===== src/rtl/matmul_apb_pkg.sv =====
// rtl/matmul_apb_pkg.sv - shared state encoding, register map and control-word layout for the matmul APB initiator
package matmul_apb_pkg;

    typedef enum logic [1:0] {
        ST_IDLE   = 2'd0,
        ST_SETUP  = 2'd1,
        ST_ACCESS = 2'd2,
        ST_RESP   = 2'd3
    } apb_state_e;

    // Register map of the accelerator's APB slave (word indices)
    localparam int unsigned CTRL_ADDR = 0;
    localparam int unsigned A_BASE    = 4;
    localparam int unsigned B_BASE    = 8;
    localparam int unsigned RES_BASE  = 16;

    // Control-word field positions
    localparam int unsigned CTRL_START_BIT  = 0;
    localparam int unsigned CTRL_BIAS_BIT   = 1;
    localparam int unsigned CTRL_SP_ROW_LSB = 2;
    localparam int unsigned CTRL_SP_SEL_LSB = 4;
    localparam int unsigned CTRL_N_LSB      = 8;
    localparam int unsigned CTRL_K_LSB      = 10;
    localparam int unsigned CTRL_M_LSB      = 12;

    // Assemble a control word from its fields; unused bits are zero
    function automatic logic [31:0] make_ctrl(
        input logic       start,
        input logic       bias,
        input logic [1:0] sp_row,
        input logic [1:0] sp_sel,
        input logic [1:0] n,
        input logic [1:0] k,
        input logic [1:0] m
    );
        logic [31:0] word;
        word = '0;
        word[CTRL_START_BIT]         = start;
        word[CTRL_BIAS_BIT]          = bias;
        word[CTRL_SP_ROW_LSB +: 2]   = sp_row;
        word[CTRL_SP_SEL_LSB +: 2]   = sp_sel;
        word[CTRL_N_LSB +: 2]        = n;
        word[CTRL_K_LSB +: 2]        = k;
        word[CTRL_M_LSB +: 2]        = m;
        return word;
    endfunction

endpackage


===== src/rtl/apb_timeout_counter.sv =====
// rtl/apb_timeout_counter.sv - ACCESS-phase wait counter, built only with MATMUL_APB_MASTER_TIMEOUT_EN
`ifdef MATMUL_APB_MASTER_TIMEOUT_EN
module apb_timeout_counter #(
    parameter int unsigned LIMIT = 16
) (
    input  logic clk,
    input  logic rst,
    input  logic clear,
    input  logic enable,
    output logic expired
);
    localparam int unsigned CW = $clog2(LIMIT + 1);
    localparam logic [CW-1:0] LAST = CW'(LIMIT - 1);

    logic [CW-1:0] count;

    // Count stalled cycles; saturate on the last one so expiry stays asserted
    always_ff @(posedge clk) begin
        if (rst || clear) begin
            count <= '0;
        end else if (enable && (count != LAST)) begin
            count <= count + CW'(1);
        end
    end

    // Expired during the LIMIT-th consecutive stalled cycle
    assign expired = (count == LAST);

endmodule
`endif


===== src/rtl/matmul_apb_master.sv =====
// rtl/matmul_apb_master.sv - APB4 initiator turning cmd/rsp handshakes into single transfers; option MATMUL_APB_MASTER_TIMEOUT_EN
module matmul_apb_master
    import matmul_apb_pkg::*;
#(
    parameter int BUS_WIDTH      = 32,
    parameter int DATA_WIDTH     = 8,
    parameter int ADDR_WIDTH     = 16,
    parameter int TIMEOUT_CYCLES = 16
) (
    input  logic                            clk_i,
    input  logic                            rst_i,

    input  logic                            cmd_valid_i,
    output logic                            cmd_ready_o,
    input  logic                            cmd_write_i,
    input  logic [ADDR_WIDTH-1:0]           cmd_addr_i,
    input  logic [BUS_WIDTH-1:0]            cmd_wdata_i,
    input  logic [BUS_WIDTH/DATA_WIDTH-1:0] cmd_strb_i,

    output logic                            rsp_valid_o,
    input  logic                            rsp_ready_i,
    output logic [BUS_WIDTH-1:0]            rsp_rdata_o,
    output logic                            rsp_err_o,

    output logic                            psel_o,
    output logic                            penable_o,
    output logic                            pwrite_o,
    output logic [ADDR_WIDTH-1:0]           paddr_o,
    output logic [BUS_WIDTH-1:0]            pwdata_o,
    output logic [BUS_WIDTH/DATA_WIDTH-1:0] pstrb_o,
    input  logic [BUS_WIDTH-1:0]            prdata_i,
    input  logic                            pready_i,
    input  logic                            pslverr_i
);
    localparam int STRB_WIDTH = BUS_WIDTH / DATA_WIDTH;

    // Reject configurations that cannot work at elaboration time
    if ((TIMEOUT_CYCLES < 1) || (BUS_WIDTH % DATA_WIDTH != 0)) begin : g_bad_config
        $error("matmul_apb_master: TIMEOUT_CYCLES must be >= 1 and BUS_WIDTH a multiple of DATA_WIDTH");
    end

    apb_state_e  state;
    logic [15:0] xfer_count;
    logic        timeout_hit;

`ifdef MATMUL_APB_MASTER_TIMEOUT_EN
    logic timeout_expired;

    apb_timeout_counter #(
        .LIMIT   (TIMEOUT_CYCLES)
    ) u_timeout (
        .clk     (clk_i),
        .rst     (rst_i),
        .clear   (state != ST_ACCESS),
        .enable  ((state == ST_ACCESS) && !pready_i),
        .expired (timeout_expired)
    );

    // Abort only when still stalled; a pready in the expiry cycle completes normally
    assign timeout_hit = (state == ST_ACCESS) && !pready_i && timeout_expired;
`else
    assign timeout_hit = 1'b0;
`endif

    // Transfer sequencer: IDLE -> SETUP -> ACCESS -> RESP, all outputs registered
    always_ff @(posedge clk_i) begin
        if (rst_i) begin
            state       <= ST_IDLE;
            cmd_ready_o <= 1'b0;
            rsp_valid_o <= 1'b0;
            rsp_rdata_o <= '0;
            rsp_err_o   <= 1'b0;
            psel_o      <= 1'b0;
            penable_o   <= 1'b0;
            pwrite_o    <= 1'b0;
            paddr_o     <= '0;
            pwdata_o    <= '0;
            pstrb_o     <= '0;
            xfer_count  <= '0;
        end else begin
            case (state)
                ST_IDLE: begin
                    if (cmd_valid_i && cmd_ready_o) begin
                        cmd_ready_o <= 1'b0;
                        psel_o      <= 1'b1;
                        pwrite_o    <= cmd_write_i;
                        paddr_o     <= cmd_addr_i;
                        if (cmd_write_i) begin
                            pwdata_o <= cmd_wdata_i;
                            pstrb_o  <= cmd_strb_i;
                        end else begin
                            pstrb_o  <= STRB_WIDTH'(0);
                        end
                        state <= ST_SETUP;
                    end else begin
                        cmd_ready_o <= 1'b1;
                    end
                end

                ST_SETUP: begin
                    penable_o <= 1'b1;
                    state     <= ST_ACCESS;
                end

                ST_ACCESS: begin
                    if (pready_i) begin
                        psel_o      <= 1'b0;
                        penable_o   <= 1'b0;
                        rsp_rdata_o <= pwrite_o ? '0 : prdata_i;
                        rsp_err_o   <= pslverr_i;
                        rsp_valid_o <= 1'b1;
                        xfer_count  <= xfer_count + 16'd1;
                        state       <= ST_RESP;
                    end else if (timeout_hit) begin
                        psel_o      <= 1'b0;
                        penable_o   <= 1'b0;
                        rsp_rdata_o <= '0;
                        rsp_err_o   <= 1'b1;
                        rsp_valid_o <= 1'b1;
                        state       <= ST_RESP;
                    end
                end

                ST_RESP: begin
                    if (rsp_ready_i) begin
                        rsp_valid_o <= 1'b0;
                        cmd_ready_o <= 1'b1;
                        state       <= ST_IDLE;
                    end
                end

                default: begin
                    state <= ST_IDLE;
                end
            endcase
        end
    end

endmodule


===== config.mk =====
export PLATFORM = asap7
export DESIGN_NAME = matmul_apb_master
export DESIGN_NICKNAME = d
export VERILOG_FILES = /design/src/rtl/matmul_apb_pkg.sv /design/src/rtl/apb_timeout_counter.sv /design/src/rtl/matmul_apb_master.sv
export SDC_FILE = /design/constraint.sdc
export NUM_CORES = 1
export LEC_CHECK = 0
export CORE_MARGIN = 1.2
export CORE_UTILIZATION = 56
export CORNER = WC
export CTS_BUF_LIST = BUFx4_ASAP7_75t_R
export DETAILED_ROUTE_END_ITERATION = 16
export DONT_BUFFER_PORTS = 1
export GPL_TIMING_DRIVEN = 0
export PLACE_DENSITY = 0.74
export SYNTH_ARGS = -nofsm -noshare
export SYNTH_HDL_FRONTEND = slang
export SYNTH_HIERARCHICAL = 1
export SYNTH_MINIMUM_KEEP_SIZE = 0
export SYNTH_SLANG_ARGS = --single-unit

===== constraint.sdc =====
# times in ps, capacitances in fF
create_clock -name clk_i -period 521 [get_ports clk_i]
set_clock_uncertainty 5 [all_clocks]
set_input_delay 26.05 -clock clk_i [delete_from_list [all_inputs] [get_ports clk_i]]
set_output_delay 26.05 -clock clk_i [all_outputs]
set_load 3 [all_outputs]

==> flow_summary.json, run 1 <==
{
  "drive_above_1_share": 0.548,
  "postRouteAntennaNets": 0,
  "syn_nets": 591,
  "synth.top_cell.area_share": 0.444,
  "yosysWarningCount": 32,
  "grt-ovfl-total": 0,
  "drt_first_pass_iters": 3,
  "n_antenna_cell": 0,
  "netlist_top_cells_area": "DFFHQNx1_ASAP7_75t_R (44%), OA211x2_ASAP7_75t_R (9.8%), INVx1_ASAP7_75t_R (6.9%), OA21x2_ASAP7_75t_R (6.9%), AND3x1_ASAP7_75t_R (5.5%)",
  "timing.critical_path.to_type": "flip-flop",
  "synth_commonest_cells": "INVx1_ASAP7_75t_R (96), DFFHQNx1_ASAP7_75t_R (92), OA211x2_ASAP7_75t_R (51)",
  "yosys_register_bits": 92,
  "path_clk_slew_ps": 39,
  "finalSetupViolCount": 0,
  "hold_violations": 0,
  "global_placer_s_final_weighted_congestion": 0.543,
  "post_synth_cell_types": 19,
  "share_clk_of_total_power": 0.235,
  "remaining_drc_errors": 0,
  "synth_area_per_cell_um2": 0.121,
  "fmaxAchievable_mhz": 2260,
  "clock_root_cell": "BUFx4_ASAP7_75t_R",
  "insertion_delay_ps": 93,
  "grt_pass1_vias": 4477,
  "rsz0062_at_grt": "false",
  "port_buffers": 0,
  "swShare": 0.275,
  "maxSlewViolCount": 0,
  "h-tree-depth": 3,
  "syn-instance-count": 500,
  "dominantRegCellSynth": "DFFHQNx1_ASAP7_75t_R",
  "path_class": "reg2reg",
  "dr_total_vias": 4711,
  "post-cts-setup-buffers": 0,
  "chipWidth_um": 12.8,
  "p_int_mw": 0.245,
  "run_status": "complete, no violations",
  "maxCapViolations": 0,
  "cts-resized-gates": 0,
  "io_pins": 181,
  "ratio_of_total_power_to_cell_area_mw_per_mm2": 4490,
  "period_share": 0.849,
  "period_needed_ps": 442,
  "die_area_um2": 164,
  "grt_max_degree": 15,
  "worst_path_maximum_fanout": 10,
  "wire_per_inst_um": 1.83,
  "fp.coreArea_um2": 103,
  "initial_utilization": 0.587,
  "area_growth_syn_to_layout_pct": 25.0,
  "asyncSetResetFlopFracSynth": 0,
  "cts_buffers": 9,
  "switchingPower_mw": 0.0932,
  "irDropWorstVdd_mv": 2.38,
  "tns_ps": 0,
  "nets": 761,
  "vias_per_cell": 6.29,
  "synthMostInstantiatedCell": "INVx1_ASAP7_75t_R",
  "start_kind": "flip-flop",
  "leakage_nw": 1150,
  "hold_class": "in2reg",
  "ctsLongestPathBuffers": 2,
  "post-dp-hpwl_um": 953,
  "cp.arrival_ps": 513,
  "global_route.usage.total": 0.0979,
  "cp.required_ps": 591,
  "p_seq_frac": 0.545,
  "totalPowerFinal_mw": 0.339,
  "cts.sink_count": 92,
  "drt_iter0_drc": 95,
  "rows": 37,
  "max_slew.worst_pin.slew_ps": 90.3,
  "synth_seq_area_share": 0.444,
  "fp.dieH_um": 12.8,
  "totalWireLength_um": 1370,
  "grt_first_pass_wirelength_um": 2080,
  "synth_area_leader_cell": "DFFHQNx1_ASAP7_75t_R",
  "power.share.combinational": 0.221,
  "slew_headroom": 0.718,
  "tritoncts": "done",
  "netlist_area_um2": 60.5
}
cell type report:
cell class                      instances  area, um2
Clock inverter                          7      0.423
Sequential cell                        92       26.8
Clock buffer                            9      0.919
Tap cell                               74       2.16
Multi-Input combinational cell        230       22.3
Inverter                               97       4.26
Fill cell                             500       27.5
Timing Repair Buffer                  159       11.6
Buffer                                 81       7.06
power groups by stage:
stage,clock [mW],combinational [mW],sequential (mW)
after global placement,0,0.0589,0.191
final,0.0796,0.0748,0.185
after floorplan,0,0.0542,0.191
after global routing,0.0866,0.0784,0.185
after CTS,0.0809,0.0703,0.185
after detailed placement,0,0.0594,0.192
worst max-delay path: stages, from the launching register on:
cell and delay [ps]:
DFFHQNx1_ASAP7_75t_R 111, INVx1_ASAP7_75t_R 55, AND4x1_ASAP7_75t_R 71, BUFx2_ASAP7_75t_R 56, AND3x1_ASAP7_75t_R 43, BUFx2_ASAP7_75t_R 27
OA21x2_ASAP7_75t_R 29, BUFx2_ASAP7_75t_R 25
layer usage:
metal  share of wire  GRT usage  wire [um]  vias up
M1                 -          -          -     1858
M2              0.35      0.202        473     2367
M3              0.45      0.180        615      381
M4              0.13     0.0508        183      105
M5             0.072     0.0528         98        0
M6                 0          0          0        0
M7                 0          0          0        -
logic make-up (layout without fill, tap and decap cells):
family,Yosys count,after routing,synth area share
flip-flops,92,92,0.444
AO/OA/AOI/OAI,96,96,0.175
buffers and inverters,178,353,0.187
AND/OR/NAND/NOR,134,134,0.194
worst paths after layout:
check / slack, ps / end / start / cells past startpoint
setup reg to reg: 79 / pstrb_o[3]$_SDFFE_PP0P_ / cmd_ready_o$_SDFFE_PP0P_ / 7
setup / recovery: 79 / pstrb_o[3]$_SDFFE_PP0P_ / cmd_ready_o$_SDFFE_PP0P_ / 7
hold reg to reg: 110 / rsp_rdata_o[30]$_SDFFE_PP0P_ / rsp_rdata_o[30]$_SDFFE_PP0P_ / 2
hold / removal: 5 / paddr_o[7]$_SDFFE_PP0P_ / cmd_addr_i[7] / 3
timing repair:
item / in CTS / in global routing
endpoints found under the hold margin: 75 / 27
hold buffers: 119 / 40
endpoints found under the setup margin: 0 / 0
sequential cells by signal (all words and copies together) (netlist names):
name and cells:
rsp_valid_o 1, pwdata_o 32, pstrb_o 4, state 2, cmd_ready_o 1, psel_o 1
penable_o 1, pwrite_o 1, rsp_err_o 1, paddr_o 16, rsp_rdata_o 32
through the flow:
stage                     utilization  cell area [um2]  hold slack (ps)  worst slack (ps)  cells
after floorplan                     -             60.5             14.1               138    500
after global placement          0.608             62.6             15.6               116    574
after detailed placement        0.608             62.6             16.9               113    574
after CTS                       0.705             72.6            -27.7              82.2    709
after global routing            0.733             75.6           0.0142              63.0    749
final                           0.733             75.6             5.49              78.8    749
cell usage in the layout (no fill, tap or decap), types with 4 or more instances in the layout:
master	count
OR2x2_ASAP7_75t_R	16
INVx2_ASAP7_75t_R	7
OA211x2_ASAP7_75t_R	51
INVx1_ASAP7_75t_R	96
BUFx3_ASAP7_75t_R	33
NAND2x1_ASAP7_75t_R	35
BUFx4_ASAP7_75t_R	9
AND3x1_ASAP7_75t_R	38
AND2x2_ASAP7_75t_R	5
BUFx6f_ASAP7_75t_R	4
BUFx2_ASAP7_75t_R	201
DFFHQNx1_ASAP7_75t_R	92
OA21x2_ASAP7_75t_R	41
NOR2x1_ASAP7_75t_R	35
Note: power is estimated with default switching activity, not from simulation.
==> run 2: changes to the inputs <==
Settings changed: ABC_AREA set to 1.
Clock period 521 ps to 460 ps, I/O delays scaled along.
==> run 2 against run 1 <==
  * Sequential power grew 11%
  * Fmax grew 7.9%
  * Power grew 19%
  * Routed wire length grew 22%
  * Die area grew 11%
  * Count of clock-buffer cells in the layout grew 2
  * Combinational power grew 42%
  * Register-to-register slack lost 29 ps
  * Highest routed layer unchanged
  * Hold slack gained 0.89 ps
  * Via count grew 15%
  * First-iteration DRC count grew 15%
  * Synthesized area grew 13%
==> flow_summary.json, run 2 <==
{
  "ratio_of_total_power_to_cell_area_mw_per_mm2": 4450,
  "final-seq-area_um2": 26.8,
  "totalWireLength_um": 1680,
  "cp.arrival_ps": 482,
  "cpMaxStageDelayCell": "DFFHQNx1_ASAP7_75t_R",
  "cp.required_ps": 532,
  "timing.critical_path.to_type": "flip-flop",
  "grtUsagem3": 0.184,
  "cpPeakStageDelay_ps": 113,
  "final_common_cell": "BUFx2_ASAP7_75t_R",
  "final.hold.worst_slack_ps": 6.38,
  "fp.coreArea_um2": 118,
  "synth_area_leader_cell": "DFFHQNx1_ASAP7_75t_R",
  "clock_root_cell": "BUFx4_ASAP7_75t_R",
  "die_area_um2": 181,
  "syn_nets": 614,
  "rsz0062_at_grt": "false",
  "hold_class": "in2reg",
  "remaining_drc_errors": 0,
  "r2r.worst_path.cells": 7,
  "synth.top_cell.area_share": 0.392,
  "grt-ovfl-total": 0,
  "period_share": 0.891,
  "synth_area_per_cell_um2": 0.131,
  "largestRegisters": "pwdata_o x32, rsp_rdata_o x32, paddr_o x16",
  "path_class": "reg2reg",
  "synth_commonest_cells": "DFFHQNx1_ASAP7_75t_R (92), INVx1_ASAP7_75t_R (91), AOI21x1_ASAP7_75t_R (90)",
  "insertion_delay_ps": 94,
  "dominantRegCellSynth": "DFFHQNx1_ASAP7_75t_R",
  "grt_max_degree": 14,
  "synth_seq_area_share": 0.392,
  "finalSetupViolCount": 0,
  "n_antenna_cell": 0,
  "start_kind": "flip-flop",
  "postRouteAntennaNets": 0,
  "reg2reg_to": "paddr_o[3]$_SDFFE_PP0P_",
  "post_synth_cell_types": 24,
  "nets": 886,
  "initial_utilization": 0.577,
  "drt_first_pass_iters": 4,
  "global_route.usage.m4": 0.0492,
  "power.share.combinational": 0.262,
  "syn-instance-count": 523,
  "reg2reg_slack_ps": 50,
  "hold_violations": 0,
  "drt_iter0_drc": 109,
  "cts_buffers": 9,
  "run_status": "complete, no violations",
  "global_route.usage.total": 0.0983,
  "grt-busiest-layer": "M2",
  "irDropWorstVdd_mv": 3.26,
  "maxSlewViolCount": 0,
  "vias_per_cell": 6.15,
  "maxCapViolations": 0,
  "post_cts_hold_buffer_count": 126,
  "asyncSetResetFlopFracSynth": 0,
  "period_needed_ps": 410,
  "yosys_register_bits": 92,
  "global_placer_s_final_weighted_congestion": 0.556,
  "switchingPower_mw": 0.123,
  "cts.sink_count": 92,
  "post-dp-hpwl_um": 1030,
  "post-cts-setup-buffers": 0,
  "fmaxAchievable_mhz": 2440,
  "swShare": 0.304,
  "rows": 40,
  "multi_input_area_um2": 32.9,
  "chipWidth_um": 13.4,
  "drive_above_1_share": 0.451,
  "netlist_top_cells_area": "DFFHQNx1_ASAP7_75t_R (39%), AOI21x1_ASAP7_75t_R (15%), NAND2x1_ASAP7_75t_R (9.3%), NAND3x1_ASAP7_75t_R (8.4%), OAI21x1_ASAP7_75t_R (8.2%)",
  "port_buffers": 0,
  "max_slew.worst_pin.slew_ps": 108,
  "crit_path_frequent_cell": "BUFx2_ASAP7_75t_R",
  "share_clk_of_total_power": 0.233,
  "netlist_area_um2": 68.4,
  "grt_pass1_vias": 4725,
  "cts-resized-gates": 0,
  "fillCellCount": 516,
  "place_inst": 603,
  "p_seq_frac": 0.505,
  "dr_total_vias": 5406,
  "yosysWarningCount": 32,
  "critical_path.reg2reg.startpoint": "state[1]$_SDFFE_PP0P_",
  "leakage_nw": 1160,
  "grt_first_pass_wirelength_um": 2270,
  "p_int_mw": 0.281,
  "final_cells": 879,
  "cell_chain_critical_path": "AND2x2, NAND2x2, BUFx6f, OAI21x1, BUFx2, AOI21x1, BUFx2",
  "worst_path_maximum_fanout": 10,
  "tns_ps": 0,
  "h-tree-depth": 3,
  "hold_path.startpoint": "pslverr_i",
  "area_growth_syn_to_layout_pct": 33.2,
  "final_cell_mix": "BUFx2_ASAP7_75t_R (280), DFFHQNx1_ASAP7_75t_R (92), INVx1_ASAP7_75t_R (91)",
  "wire_per_inst_um": 1.91,
  "worstSetupStartpoint": "state[1]$_SDFFE_PP0P_",
  "synthMostInstantiatedCell": "DFFHQNx1_ASAP7_75t_R",
  "io_pins": 181,
  "tritoncts": "done",
  "ctsLongestPathBuffers": 2,
  "fp.dieH_um": 13.4,
  "path_clk_slew_ps": 38,
  "slew_headroom": 0.663,
  "use_m2": 0.199,
  "endpoint": "paddr_o[3]$_SDFFE_PP0P_"
}
## run 2: cell types whose count changed after synthesis, sizes merged, moves of 39 or more
cell,before,now
NAND2,35,75
BUF,81,38
OA21,41,2
AOI21,0,90
OAI21,0,48
OA211,51,0
## run 2: cell families after synthesis
family,synth area share
AND/OR/NAND/NOR,0.243
AO/OA/AOI/OAI,0.238
buffers and inverters,0.126
flip-flops,0.392
## run 2: worst min path at each step
stage,endpoint,depth (start not counted)
floorplan,paddr_o[10]$_SDFFE_PP0P_,2
global placement,paddr_o[14]$_SDFFE_PP0P_,2
detailed placement,paddr_o[13]$_SDFFE_PP0P_,2
CTS,pwdata_o[31]$_SDFFE_PP0P_,2
global route,rsp_err_o$_SDFFE_PP0P_,5
finish,rsp_err_o$_SDFFE_PP0P_,5
## run 2: metrics by stage
step	utilization	power (mW)	area (um2)	setup WS, ps
2_1_floorplan	-	0.279	68.4	145
3_3_place_gp	0.597	0.286	70.7	120
3_5_place_dp	0.597	0.286	70.7	114
4_1_cts	0.686	0.389	81.2	57.3
5_1_grt	0.769	0.417	91.1	36.6
6_report	0.769	0.405	91.1	50.0
## run 2: worst max-delay path, delay by kind of cell (launching register included)
kind                   cells  cell delay (ps)
AOI/OAI and AO/OA          2               38
DFF                        1              113
buffers and inverters      3              119
and+or+nand+nor            2              112
## run 2: per-layer routing
metal  routed length (um)  vias to the layer above
M7                      0                        -
M5                    117                        0
M2                    535                     2754
M6                      0                        0
M4                    209                      120
M3                    814                      372
M1                      -                     2160
## run 2: layout make-up
cell class	count	share of cell area
Buffer	38	0.0472
Clock buffer	11	0.0123
Clock inverter	4	0.00256
Inverter	96	0.0475
Multi-Input combinational cell	297	0.361
Sequential cell	92	0.295
Tap cell	80	0.0256
Timing Repair Buffer	261	0.209
## run 2: power groups by stage
stage	clock network [mW]	logic [mW]	registers (mW)
4_1_cts	0.0950	0.0890	0.205
6_report	0.0943	0.106	0.205
5_1_grt	0.101	0.111	0.205
2_1_floorplan	0	0.0670	0.212
3_3_place_gp	0	0.0732	0.212
3_5_place_dp	0	0.0737	0.213
